`src/rtl/lcg_stim_pkg.sv`:
```
// -----------------------------------------------------------------------------
// lcg_stim_pkg
// Shared definitions for the LCG stimulus generator:
//   LCG_MUL / LCG_INC : constants of the 32-bit linear congruential generator
//   lcg_next()        : one LCG step, truncated to 32 bits
//   chunks_for()      : number of 32-bit draws needed to fill a vector
//   lcg_fsm_e         : generator control states
// Optional feature macro used by the generator: LCG_STIM_PAUSE_EN.
// -----------------------------------------------------------------------------
package lcg_stim_pkg;

    localparam logic [31:0] LCG_MUL = 32'h41C64E6D;
    localparam logic [31:0] LCG_INC = 32'h3039;

    typedef enum logic [1:0] {
        IDLE  = 2'd0,
        FILL  = 2'd1,
        VALID = 2'd2,
        DONE  = 2'd3
    } lcg_fsm_e;

    // The product is evaluated in a 32-bit context, so the wrap modulo 2^32
    // falls out of the arithmetic with no explicit truncation.
    function automatic logic [31:0] lcg_next(input logic [31:0] state);
        return state * LCG_MUL + LCG_INC;
    endfunction

    function automatic int chunks_for(input int width);
        return (width + 31) / 32;
    endfunction

endpackage

```
`src/rtl/lcg_stim_gen_if.sv`:
```
// -----------------------------------------------------------------------------
// lcg_stim_gen_if
// Control and stream bundle for lcg_stim_gen.
//   start, seed, num_vectors : run control, sampled on an accepted start
//   vec, vec_valid, vec_ready: generated vector with valid/ready handshake
//   vec_idx                  : 0-based index of the vector being presented
//   busy, done               : run status
// Modports:
//   master : the generator (drives vec/vec_valid/vec_idx/busy/done)
//   slave  : the controller/consumer side (drives start/seed/num/vec_ready)
// -----------------------------------------------------------------------------
interface lcg_stim_gen_if #(
    parameter int IN_W  = 138,
    parameter int CNT_W = 32
);
    logic             start;
    logic [31:0]      seed;
    logic [CNT_W-1:0] num_vectors;
    logic [IN_W-1:0]  vec;
    logic             vec_valid;
    logic             vec_ready;
    logic [CNT_W-1:0] vec_idx;
    logic             busy;
    logic             done;

    modport master (
        input  start, seed, num_vectors, vec_ready,
        output vec, vec_valid, vec_idx, busy, done
    );

    modport slave (
        output start, seed, num_vectors, vec_ready,
        input  vec, vec_valid, vec_idx, busy, done
    );
endinterface

```
`src/rtl/lcg_stim_gen_step.sv`:
```
// -----------------------------------------------------------------------------
// lcg_step
// Combinational single LCG step built on the package function, so every user
// of the generator arithmetic shares one definition.
//   state_i : current 32-bit LCG state
//   state_o : next 32-bit LCG state
// -----------------------------------------------------------------------------
module lcg_step
    import lcg_stim_pkg::*;
(
    input  logic [31:0] state_i,
    output logic [31:0] state_o
);
    assign state_o = lcg_next(state_i);
endmodule

```
`src/rtl/lcg_stim_gen.sv`:
```
// -----------------------------------------------------------------------------
// lcg_stim_gen
// Builds IN_W-bit stimulus vectors from successive 32-bit LCG draws and
// presents them on a valid/ready handshake.
// Ports:
//   clk   : sole clock, rising edge
//   rst   : asynchronous, active-high reset
//   pause : (only with LCG_STIM_PAUSE_EN defined) freezes filling and hides
//           vec_valid while high
//   bus   : lcg_stim_gen_if.master (start/seed/num_vectors in,
//           vec/vec_valid/vec_idx/busy/done out, vec_ready in)
// Configuration macro: LCG_STIM_PAUSE_EN adds the pause input; when it is
// undefined the generator never pauses.
// -----------------------------------------------------------------------------
module lcg_stim_gen
    import lcg_stim_pkg::*;
#(
    parameter int IN_W  = 138,
    parameter int CNT_W = 32
) (
    input  logic           clk,
    input  logic           rst,
`ifdef LCG_STIM_PAUSE_EN
    input  logic           pause,
`endif
    lcg_stim_gen_if.master bus
);

    localparam int CHUNKS      = chunks_for(IN_W);
    localparam int CHUNK_CNT_W = (CHUNKS > 1) ? $clog2(CHUNKS) : 1;
    localparam logic [CHUNK_CNT_W-1:0] LAST_CHUNK = CHUNK_CNT_W'(CHUNKS - 1);

    lcg_fsm_e               fsm_q,       fsm_d;
    logic [31:0]            lcg_q,       lcg_d;
    logic [CHUNK_CNT_W-1:0] chunk_cnt_q, chunk_cnt_d;
    logic [CNT_W-1:0]       remaining_q, remaining_d;
    logic [CNT_W-1:0]       vec_idx_q,   vec_idx_d;
    logic [IN_W-1:0]        vec_q,       vec_d;

    logic [31:0] step_out;
    logic        chunk_we;
    logic        pause_active;
    logic        handshake;

`ifdef LCG_STIM_PAUSE_EN
    assign pause_active = pause;
`else
    assign pause_active = 1'b0;
`endif

    lcg_step u_step (
        .state_i (lcg_q),
        .state_o (step_out)
    );

    // A paused VALID hides vec_valid, which also blocks the handshake.
    assign handshake = (fsm_q == VALID) && !pause_active && bus.vec_ready;

    // Each chunk slice is rewritten only on the FILL cycle that targets it;
    // the last chunk keeps just the low bits of the draw when IN_W is not a
    // multiple of 32.
    genvar gi;
    generate
        for (gi = 0; gi < CHUNKS; gi++) begin : g_chunk
            localparam int LO = gi * 32;
            localparam int W  = ((IN_W - LO) < 32) ? (IN_W - LO) : 32;
            assign vec_d[LO +: W] =
                (chunk_we && (chunk_cnt_q == CHUNK_CNT_W'(gi))) ? step_out[W-1:0]
                                                                : vec_q[LO +: W];
        end
    endgenerate

    always_comb begin
        fsm_d       = fsm_q;
        lcg_d       = lcg_q;
        chunk_cnt_d = chunk_cnt_q;
        remaining_d = remaining_q;
        vec_idx_d   = vec_idx_q;
        chunk_we    = 1'b0;

        case (fsm_q)
            IDLE, DONE: begin
                if (bus.start) begin
                    lcg_d       = bus.seed;
                    remaining_d = bus.num_vectors;
                    vec_idx_d   = '0;
                    chunk_cnt_d = '0;
                    fsm_d       = (bus.num_vectors == '0) ? DONE : FILL;
                end
            end
            FILL: begin
                if (!pause_active) begin
                    lcg_d    = step_out;
                    chunk_we = 1'b1;
                    if (chunk_cnt_q == LAST_CHUNK) begin
                        chunk_cnt_d = '0;
                        fsm_d       = VALID;
                    end else begin
                        chunk_cnt_d = chunk_cnt_q + CHUNK_CNT_W'(1);
                    end
                end
            end
            VALID: begin
                if (handshake) begin
                    remaining_d = remaining_q - CNT_W'(1);
                    if (remaining_q == CNT_W'(1)) begin
                        // Last vector: index stays on the final value.
                        fsm_d = DONE;
                    end else begin
                        vec_idx_d   = vec_idx_q + CNT_W'(1);
                        chunk_cnt_d = '0;
                        fsm_d       = FILL;
                    end
                end
            end
            default: fsm_d = IDLE;
        endcase
    end

    always_ff @(posedge clk or posedge rst) begin
        if (rst) begin
            fsm_q       <= IDLE;
            lcg_q       <= '0;
            chunk_cnt_q <= '0;
            remaining_q <= '0;
            vec_idx_q   <= '0;
            vec_q       <= '0;
        end else begin
            fsm_q       <= fsm_d;
            lcg_q       <= lcg_d;
            chunk_cnt_q <= chunk_cnt_d;
            remaining_q <= remaining_d;
            vec_idx_q   <= vec_idx_d;
            vec_q       <= vec_d;
        end
    end

    assign bus.vec       = vec_q;
    assign bus.vec_valid = (fsm_q == VALID) && !pause_active;
    assign bus.vec_idx   = vec_idx_q;
    assign bus.busy      = (fsm_q == FILL) || (fsm_q == VALID);
    assign bus.done      = (fsm_q == DONE);

endmodule

```
`src/flat_wrapper.sv`:
```
// flat-port wrapper written by rule: the top's interface ports become plain ports
module lcg_stim_gen_flat import lcg_stim_pkg::*;
#(
    parameter int IN_W  = 138,
    parameter int CNT_W = 32
)
  (clk, rst, bus_start, bus_seed, bus_num_vectors, bus_vec_ready, bus_vec, bus_vec_valid, bus_vec_idx, bus_busy, bus_done);
  lcg_stim_gen_if #(.IN_W(IN_W), .CNT_W(CNT_W)) bus_i ();
  input  logic clk;
  input  logic rst;
  input wire logic [$bits(bus_i.start)-1:0] bus_start;
  input wire logic [$bits(bus_i.seed)-1:0] bus_seed;
  input wire logic [$bits(bus_i.num_vectors)-1:0] bus_num_vectors;
  input wire logic [$bits(bus_i.vec_ready)-1:0] bus_vec_ready;
  output wire logic [$bits(bus_i.vec)-1:0] bus_vec;
  output wire logic [$bits(bus_i.vec_valid)-1:0] bus_vec_valid;
  output wire logic [$bits(bus_i.vec_idx)-1:0] bus_vec_idx;
  output wire logic [$bits(bus_i.busy)-1:0] bus_busy;
  output wire logic [$bits(bus_i.done)-1:0] bus_done;
  assign bus_i.start = bus_start;
  assign bus_i.seed = bus_seed;
  assign bus_i.num_vectors = bus_num_vectors;
  assign bus_i.vec_ready = bus_vec_ready;
  assign bus_vec = bus_i.vec;
  assign bus_vec_valid = bus_i.vec_valid;
  assign bus_vec_idx = bus_i.vec_idx;
  assign bus_busy = bus_i.busy;
  assign bus_done = bus_i.done;
  lcg_stim_gen #(.IN_W(IN_W), .CNT_W(CNT_W)) u_core (.clk(clk), .rst(rst), .bus(bus_i));
endmodule
```
`config.mk`:
```
export PLATFORM = asap7
export DESIGN_NAME = lcg_stim_gen_flat
export DESIGN_NICKNAME = d
export VERILOG_FILES = /design/src/rtl/lcg_stim_pkg.sv /design/src/rtl/lcg_stim_gen_if.sv /design/src/rtl/lcg_stim_gen_step.sv /design/src/rtl/lcg_stim_gen.sv /design/src/flat_wrapper.sv
export SDC_FILE = /design/constraint.sdc
export NUM_CORES = 1
export LEC_CHECK = 0
export BUFFER_PORTS_ARGS = -buffer_cell BUFx4_ASAP7_75t_R
export CORE_MARGIN = 1.2
export CORE_UTILIZATION = 50
export CORNER = TC
export CTS_BUF_LIST = BUFx16f_ASAP7_75t_R
export DETAILED_ROUTE_END_ITERATION = 6
export PLACE_DENSITY = 0.68
export RECOVER_POWER = 50
export SLEW_MARGIN = 10
export SYNTH_ARGS = -nofsm -noshare
export SYNTH_HDL_FRONTEND = slang
export SYNTH_SLANG_ARGS = --single-unit
```
`constraint.sdc`:
```
# times in ps, capacitances in fF
create_clock -name clk -period 1295 [get_ports clk]
set_input_delay 194.25 -clock clk [delete_from_list [all_inputs] [get_ports clk]]
set_output_delay 194.25 -clock clk [all_outputs]
set_load 10 [all_outputs]
```
==> run_results.csv, run 1 <==
group,metric,value,unit
placement,place_congestion,0.5901,
global_routing,grt_max_degree,98,
cells_and_area,fin_nets,2925,
cts,cts_buffer_depth,3,
routing,ant_nets,0,
routing,wl_per_cell,2.516,um
synth,netlist_instances,2318,
timing,worstMarginPinSlew,414.7,ps
cts,cts_htree_levels,1,
timing,fin_tns_setup,0,ps
floorplanning,die_y,26.96,um
placement,dp_worst_setup_slack,160.3,ps
floorplanning,start_util,50.73,%
placement,dp_hpwl,5699,um
synth,synth_warnings,1,
critical_path,timing.rr.start,"u_core.lcg_q[3]$_DFFE_PP0P_",
timing,hold_viol_final,0,
cts,cts_setup_buffers,0,
cts,clkTransAtPathRegs,16,ps
cts,cts.sinks,239,
cells_and_area,final_util,56.85,%
hold_path,min_path_cells,1,
cells_and_area,final_cell_mix,"INVx1, DFFASRHQNx1, TIEHIx1",
routing,dr.pass1.iters,4,
timing,slew-limit-headroom,-29.59,%
synth,synth_seq_cells,239,
timing,grt_setup_unrepaired,"no",
routing,vias,21460,
timing,setup_violations,0,
cts,cts_tree,"done",
synth,yosys.area.top_type,"DFFASRHQNx1",
cells_and_area,area_delta_synth_final,12.06,%
synth,yosys-top-cells-area,"DFFASRHQNx1, FAx1, XNOR2x2",
synth,postSynthAreaPerCell,0.1301,um2
synth,synth.top_cell.area_share,30.05,%
critical_path,critical_path.max_fanout,15,
hold_path,worstHoldStart,"u_core.remaining_q[20]$_DFFE_PP0P_",
run_status,violations,"max-slew violations",
cts,clk_latency,73,ps
cts,root_buffer,"BUFx16f",
synth,ys_types,42,
synth,synth.yosys.seq_area_share,30.05,%
routing,initialDrtViolationCount,597,
timing,timing.hold.ws,60.72,ps
timing,period_needed,1145,ps
flow_run,maxCapViolCount,0,
cts,cts_hold_buf,0,
run_status,status,"finished with violations",
synth,synthesis.area,301.5,um2
timing,fin_crit_sh,88.40,%
timing,setup_ws,150.2,ps
cts,cts.repair.resized,0,
cells_and_area,antenna_cells,0,
critical_path,crit_type,"flip-flop to flip-flop",
hold_path,hp-class,"flip-flop to flip-flop",
critical_path,start_kind,"flip-flop",
timing,slew_violations,142,
floorplanning,rows,90,
global_routing,overflow,0,
critical_path,required,1345,ps
routing,wirelength,7272,um
critical_path,worstPathArrival,1194,ps
floorplanning,ios,241,
floorplanning,die_w,26.96,um
routing,drc,0,
synth,synthArstFlopShare,100.0,%
floorplanning,coreArea,594.4,um2
cells_and_area,drive_gt1_share,36.49,%
critical_path,reg2reg_depth,26,
critical_path,crit_start,"u_core.lcg_q[3]$_DFFE_PP0P_",
placement,port_buffers,240,
floorplanning,die-area,726.7,um2
global_routing,track_usage,11.81,%
global_routing,grt_pass1_wl,11110,um
critical_path,end_kind,"flip-flop",
routing,vias_per_cell,7.426,
cts,numCtsBuffers,16,
timing,fin_skew,6.475,ps
synth,synthFlopType,"DFFASRHQNx1",
global_routing,grt_pass1_vias,19710,
cells_and_area,final_common_cell,"INVx1",
timing,max_freq,873.5,MHz
-- cell type report --
cell class	count	area, um2
fillers	3232	256.5
multi-input cells	1532	182.9
flip-flops and latches	239	90.60
repair buffers	261	24.17
inverters	411	17.98
tie cells	239	10.45
clock buffers	17	5.453
well taps	180	5.249
clock inverters	11	1.123
-- cells by family (layout without fill, tap and decap cells) --
family,Yosys count,in the layout,synth area share [%]
AO/OA/AOI/OAI,488,488,17.25
XOR/XNOR,257,257,13.67
adder cells (fa/ha/maj),190,190,12.06
buffers and inverters,546,700,9.288
flip-flops,239,239,30.05
other,1,239,0.01451
AND/OR/NAND/NOR,597,597,17.67
-- final timing paths --
| kind | endpoint | slack [ps] |
|---|---|---|
| max | u_core.bus.vec[31]$_DFFE_PP0P_ | 150 |
| min | u_core.remaining_q[20]$_DFFE_PP0P_ | 61 |
| max reg2reg | u_core.bus.vec[31]$_DFFE_PP0P_ | 150 |
| min reg2reg | u_core.remaining_q[20]$_DFFE_PP0P_ | 61 |
| max in group asynchronous | u_core.lcg_q[13]$_DFFE_PP0P_ | 640 |
| min in group asynchronous | u_core.bus.vec[88]$_DFFE_PP0P_ | 146 |
-- worst max-delay path: stages (launching register included) --
cell	delay, ps
DFFASRHQNx1	106
INVx1	89
NAND2x1	50
OA21x2	32
XNOR2x2	38
FAx1	59
XNOR2x2	47
NAND2x1	18
FAx1	70
FAx1	108
OA21x2	50
NAND2x1	15
AO31x2	25
OA211x2	36
FAx1	30
MAJx2	39
AOI211x1	21
AO21x1	36
OAI21x1	18
AO221x1	36
AND4x1	24
OR3x1	36
AO211x2	29
OA221x2	29
OA21x2	28
NOR2x1	20
OA21x2	27
-- metrics by stage --
stage / cells / cell area (um2)
after floorplan: 2556 / 312.0
after global placement: 2860 / 333.5
after detailed placement: 2860 / 333.5
after CTS: 2888 / 340.0
after global routing: 2890 / 337.9
final: 2890 / 337.9
-- state kept, by name, summed over array words and instances, names as in the netlist --
| register | flops |
|---|---|
| u_core.bus.vec | 138 |
| u_core.bus.vec_idx | 32 |
| u_core.lcg_q | 32 |
| u_core.remaining_q | 32 |
| u_core.chunk_cnt_q | 3 |
| u_core.fsm_q | 2 |
-- routing by layer --
metal	track usage [%]	routed length, um	vias up
M1	-	-	7522
M2	26.79	2496	12280
M3	25.35	3753	1458
M6	0	0	0
M5	2.460	258	4
M4	2.850	763	197
M7	0	0	-
-- synthesized netlist by cell type, types with 3 or more instances --
master and number:
INVx1 410, DFFASRHQNx1 239, OA21x2 183, XNOR2x2 171, NAND2x1 168, FAx1 157, AO21x1 146, AND2x2 141
BUFx2 131, XOR2x2 86, AND3x1 70, OR3x1 67, NOR2x1 57, OR2x2 45, OA211x2 34, AOI21x1 33
MAJx2 33, OAI21x1 27, AND4x1 19, OR4x1 15, AO32x1 14, OAI22x1 14, AO221x1 13, AOI22x1 9
AO22x1 6, OR5x1 6, AND5x1 5, AO31x2 3
Power of run 1 is not shown: default switching activity piles up to over one toggle a cycle in this logic, so the estimate is an artifact.
==> run 2: changes to the inputs <==
--- a/config.mk
+++ b/config.mk
@@ -6,11 +6,13 @@
 export NUM_CORES = 1
 export LEC_CHECK = 0
 export BUFFER_PORTS_ARGS = -buffer_cell BUFx4_ASAP7_75t_R
+export CORE_ASPECT_RATIO = 1.2
 export CORE_MARGIN = 1.2
 export CORE_UTILIZATION = 50
 export CORNER = TC
 export CTS_BUF_LIST = BUFx16f_ASAP7_75t_R
 export DETAILED_ROUTE_END_ITERATION = 6
+export MAX_ROUTING_LAYER = M5
 export PLACE_DENSITY = 0.68
 export RECOVER_POWER = 50
 export SLEW_MARGIN = 10
==> run 2 against run 1 <==
Net effect:
- the run ends with max-capacitance violations, max-slew violations unresolved
- via count rose by 0.16%
- register-to-register slack improved by 16 ps
- clock skew rose by 1.8 ps
- non-clock buffer count fell by 2
- hold slack improved by 0.22 ps
- count of clock-buffer cells in the layout fell by 2
- sequential share of layout area rose by 0.18 points
- wire length rose by 1.4%
- setup slack improved by 16 ps
- critical path depth fell by 2
- global-route usage rose by 3.9 points
==> run_results.csv, run 2 (synthesis gave the netlist of run 1 again) <==
group,metric,value,unit
floorplanning,coreArea,597.6,um2
timing,worstMarginPinSlew,672.6,ps
timing,grt_setup_unrepaired,"no",
cts,clkTransAtPathRegs,17,ps
placement,port_buffers,240,
critical_path,worstPathArrival,1179,ps
routing,wl_per_cell,2.539,um
cts,root_buffer,"BUFx16f",
critical_path,cpPeakStageDelay,128,ps
floorplanning,rows,99,
global_routing,grt_pass1_vias,19780,
cts,cts_buffer_depth,3,
cells_and_area,antenna_cells,0,
cts,cts.repair.resized,0,
critical_path,required,1345,ps
critical_path,crit_path_frequent_cell,"FAx1",
cells_and_area,drive_gt1_share,36.47,%
routing,initialDrtViolationCount,503,
cells_and_area,fin_nets,2922,
critical_path,crit_chain,"INVx1, AND2x2, NOR2x1, FAx1, FAx1, INVx1, FAx1, XOR2x2, FAx1, FAx1, INVx1, FAx1, AND2x2, AOI211x1, AO21x1, OAI21x1, AO221x1, AND4x1, OR3x1, AO211x2, OA221x2, OA21x2, NOR2x1, OA21x2",
timing,slew-limit-headroom,-110.2,%
global_routing,track_usage,15.72,%
flow_run,maxCapViolCount,2,
timing,fin_crit_sh,87.14,%
cts,cts_setup_buffers,0,
critical_path,critical_path.max_fanout,18,
run_status,violations,"max-capacitance violations, max-slew violations",
timing,max_freq,886.2,MHz
floorplanning,die-area,727.2,um2
timing,setup_violations,0,
critical_path,start_kind,"flip-flop",
routing,dr.pass1.iters,4,
routing,drc,0,
cells_and_area,final_cell_mix,"INVx1, DFFASRHQNx1, TIEHIx1",
cells_and_area,largest_reg_flops,138,
floorplanning,start_util,50.46,%
placement,place_congestion,0.6489,
placement,dp_hpwl,5812,um
timing,hold_viol_final,0,
critical_path,crit_type,"flip-flop to flip-flop",
critical_path,crit_path_top_delay_cell,"DFFASRHQNx1",
floorplanning,die_w,24.82,um
routing,ant_nets,0,
global_routing,overflow,0,
timing,fin_tns_setup,0,ps
routing,vias_per_cell,7.402,
cts,numCtsBuffers,15,
timing,fin_skew,8.324,ps
global_routing,grt_max_degree,102,
timing,slew_violations,228,
cells_and_area,final_common_cell,"INVx1",
cts,cts.sinks,239,
run_status,status,"finished with violations",
timing,period_needed,1128,ps
routing,vias,21490,
cells_and_area,area_delta_synth_final,11.32,%
critical_path,end_kind,"flip-flop",
cts,cts_tree,"done",
hold_path,hp-class,"flip-flop to flip-flop",
cts,cts_htree_levels,1,
floorplanning,die_y,29.30,um
cts,clk_latency,73,ps
global_routing,grt_pass1_wl,11220,um
cts,cts_hold_buf,0,
routing,wirelength,7372,um
floorplanning,ios,241,
==> run 2: critical path, delay by kind of cell, from the launching register on <==
kind            cells  cell delay (ps)
flops               1              128
xor+xnor            1               50
simple gates        6              192
compound gates      8              221
fa+ha+maj           6              416
buf+inv             3               93
==> run 2: worst paths after layout <==
| check | from | to | slack [ps] | cells past startpoint |
|---|---|---|---|---|
| max | u_core.lcg_q[8]$_DFFE_PP0P_ | u_core.bus.vec[127]$_DFFE_PP0P_ | 167 | 24 |
| min | u_core.remaining_q[28]$_DFFE_PP0P_ | u_core.remaining_q[28]$_DFFE_PP0P_ | 61 | 1 |
| max reg2reg | u_core.lcg_q[8]$_DFFE_PP0P_ | u_core.bus.vec[127]$_DFFE_PP0P_ | 167 | 24 |
| min reg2reg | u_core.remaining_q[28]$_DFFE_PP0P_ | u_core.remaining_q[28]$_DFFE_PP0P_ | 61 | 1 |
| max in group asynchronous | rst | u_core.bus.vec[22]$_DFFE_PP0P_ | 537 | 4 |
| min in group asynchronous | rst | u_core.remaining_q[22]$_DFFE_PP0P_ | 278 | 2 |
==> run 2: final cells by class <==
class | count | area, um2
repair buffers | 259 | 21.87
clock buffers | 15 | 4.811
well taps | 198 | 5.774
flip-flops and latches | 239 | 90.60
fillers | 3339 | 261.9
inverters | 411 | 17.98
clock inverters | 11 | 1.312
tie cells | 239 | 10.45
multi-input cells | 1532 | 182.9
==> run 2: per-layer routing <==
layer	track usage, %	wire [um]
M7	-	0
M6	-	0
M5	2.258	223
M4	2.121	632
M3	27.19	4003
M2	26.69	2513
==> run 2: through the flow <==
stage	worst slack [ps]	instances	util (%)	area, um2	hold WS [ps]
after floorplan	224.8	2556	-	312.0	57.15
after global placement	192.5	2878	55.89	334.0	60.24
after detailed placement	175.5	2878	55.89	334.0	60.53
after CTS	171.9	2904	56.92	340.1	60.11
after global routing	120.7	2904	56.18	335.7	62.51
final	166.5	2904	56.18	335.7	60.93
Power of run 2 is left out for the same reason.
==> run 3: changes to the inputs <==
--- a/config.mk
+++ b/config.mk
@@ -8,12 +8,12 @@
 export BUFFER_PORTS_ARGS = -buffer_cell BUFx4_ASAP7_75t_R
 export CORE_ASPECT_RATIO = 1.2
 export CORE_MARGIN = 1.2
-export CORE_UTILIZATION = 50
+export CORE_UTILIZATION = 60
 export CORNER = TC
-export CTS_BUF_LIST = BUFx16f_ASAP7_75t_R
+export CTS_BUF_LIST = BUFx8_ASAP7_75t_R BUFx16f_ASAP7_75t_R
 export DETAILED_ROUTE_END_ITERATION = 6
 export MAX_ROUTING_LAYER = M5
-export PLACE_DENSITY = 0.68
+export PLACE_DENSITY = 0.8
 export RECOVER_POWER = 50
 export SLEW_MARGIN = 10
 export SYNTH_ARGS = -nofsm -noshare
==> constraint.sdc (replaced) <==
# times in ps, capacitances in fF
create_clock -name clk -period 1295 [get_ports clk]
set_input_delay 194.25 -clock clk [delete_from_list [all_inputs] [get_ports clk]]
set_output_delay 194.25 -clock clk [all_outputs]
set_load 1 [all_outputs]
==> run 3 against run 2 <==
Net effect:
- the run still ends with max-capacitance violations, max-slew violations unresolved
- count of clock-buffer cells in the layout did not move
- utilization rose by 12 points
- wire length fell by 5.1%
- die area fell by 15%
- sequential cell count did not move
- cell area rose by 0.69%
- non-clock buffer count fell by 2
==> run_results.csv, run 3 (synthesis gave the netlist of run 1 again) <==
group,metric,value,unit
global_routing,track_usage,17.51,%
hold_path,min_to,"u_core.remaining_q[28]$_DFFE_PP0P_",
cts,root_buffer,"BUFx8",
critical_path,required,1356,ps
global_routing,grt_max_degree,123,
run_status,violations,"max-capacitance violations, max-slew violations",
routing,ant_nets,0,
critical_path,worstPathArrival,1202,ps
global_routing,grt_pass1_vias,19900,
timing,grt_setup_unrepaired,"no",
cells_and_area,final_common_cell,"INVx1",
cts,cts.repair.resized,0,
timing,hold_viol_final,0,
cts,clkTransAtPathRegs,18,ps
cts,cts_setup_buffers,0,
cts,cts_tree,"done",
floorplanning,die_y,26.96,um
floorplanning,rows,90,
floorplanning,coreArea,496.0,um2
timing,fin_skew,6.851,ps
hold_path,worstHoldStart,"u_core.remaining_q[28]$_DFFE_PP0P_",
timing,fin_crit_sh,88.13,%
cells_and_area,instances_no_fill,2880,
timing,slew_violations,194,
cts,cts.sinks,239,
timing,setup_violations,0,
placement,dp_cells,2858,
placement,place_congestion,0.6867,
timing,fin_tns_setup,0,ps
floorplanning,start_util,60.79,%
cells_and_area,fin_nets,2919,
routing,initialDrtViolationCount,622,
routing,vias_per_cell,7.437,
global_routing,grt_pass1_wl,10850,um
floorplanning,die-area,616.3,um2
floorplanning,die_w,22.86,um
cts,cts_htree_levels,1,
timing,period_needed,1141,ps
critical_path,start_kind,"flip-flop",
cells_and_area,final_cell_mix,"INVx1, BUFx4, DFFASRHQNx1, TIEHIx1, OA21x2",
routing,wirelength,6995,um
critical_path,reg2reg_depth,27,
placement,dp_hpwl,5556,um
timing,worstMarginPinSlew,624.7,ps
timing,max_freq,876.3,MHz
critical_path,r2r_setup_slack,154,ps
cts,cts_buffer_depth,3,
floorplanning,ios,241,
flow_run,maxCapViolCount,2,
cts,numCtsBuffers,14,
critical_path,end_kind,"flip-flop",
timing,slew-limit-headroom,-95.21,%
routing,wl_per_cell,2.429,um
critical_path,timing.rr.end,"u_core.bus.vec[63]$_DFFE_PP0P_",
cells_and_area,drive_gt1_share,36.33,%
routing,dr.pass1.iters,6,
cells_and_area,largest_reg_flops,138,
global_routing,overflow,0,
hold_path,hp-class,"flip-flop to flip-flop",
cts,cts_hold_buf,0,
run_status,status,"finished with violations",
hold_path,min_path_cells,1,
cells_and_area,antenna_cells,0,
critical_path,critical_path.max_fanout,31,
routing,vias,21420,
placement,port_buffers,240,
critical_path,timing.rr.start,"u_core.lcg_q[3]$_DFFE_PP0P_",
cells_and_area,area_delta_synth_final,12.10,%
routing,drc,0,
critical_path,crit_type,"flip-flop to flip-flop",
cts,clk_latency,83,ps
run 3: cell count changes in the layout (fill, tap and decap cells not counted), sizes merged:
cell     previous run  this run
CKINVDC             2         0
INV               420       418
BUF               274       272
run 3: metrics by stage:
step                      hold slack (ps)  setup slack, ps  cell area [um2]  util, %
after floorplan                     57.15            224.8            312.0        -
after global placement              59.63            191.0            333.3    67.20
after detailed placement            60.16            169.3            333.3    67.20
after CTS                           61.24            162.7            338.2    68.17
after global routing                63.57            108.3            338.0    68.15
final                               61.42            153.8            338.0    68.15
run 3: worst max-delay path by stage:
| stage | start | end | slack, ps | cells past startpoint |
|---|---|---|---|---|
| 6_report | u_core.lcg_q[3]$_DFFE_PP0P_ | u_core.bus.vec[63]$_DFFE_PP0P_ | 154 | 27 |
| 5_1_grt | u_core.lcg_q[9]$_DFFE_PP0P_ | u_core.bus.vec[63]$_DFFE_PP0P_ | 108 | 24 |
| 4_1_cts | u_core.lcg_q[3]$_DFFE_PP0P_ | u_core.bus.vec[31]$_DFFE_PP0P_ | 163 | 27 |
| 3_5_place_dp | u_core.lcg_q[3]$_DFFE_PP0P_ | u_core.bus.vec[31]$_DFFE_PP0P_ | 169 | 27 |
| 3_3_place_gp | u_core.lcg_q[9]$_DFFE_PP0P_ | u_core.bus.vec[127]$_DFFE_PP0P_ | 191 | 24 |
| 2_1_floorplan | u_core.lcg_q[6]$_DFFE_PP0P_ | u_core.lcg_q[31]$_DFFE_PP0P_ | 225 | 29 |
run 3: layout make-up:
type                       instances  area [um2]
clock buffer                      15       4.374
clock inverter                     7      0.4811
fill                            2570       158.0
inverter                         411       18.01
multi-input combinational       1532       182.9
sequential                       239       90.60
tap                              180       5.249
tie                              239       10.45
timing repair buffer             257       25.95
run 3: routing by layer:
| layer | global-route usage, % | vias to the layer above | wire (um) |
|---|---|---|---|
| M7 | - | - | 0 |
| M6 | - | 0 | 0 |
| M5 | 2.616 | 0 | 223 |
| M4 | 2.604 | 174 | 738 |
| M3 | 31.25 | 1577 | 3876 |
| M2 | 28.33 | 12160 | 2157 |
| M1 | - | 7508 | - |
run 3: critical path, stage by stage, from the launching register on:
cell and delay (ps):
DFFASRHQNx1 55, BUFx3 55, INVx1 82, NAND2x1 50, OA21x2 32, XNOR2x2 37
FAx1 59, XNOR2x2 48, NAND2x1 18, FAx1 69, FAx1 110, OA21x2 51
NAND2x1 14, AO31x2 24, OA211x2 36, FAx1 29, MAJx2 39, AOI211x1 20
AO21x1 35, OAI21x1 17, AO221x1 35, AND4x1 24, OR3x1 36, AO211x2 28
OA221x2 29, OA21x2 28, NOR2x1 20, OA21x2 27
Power of run 3 is left out for the same reason.
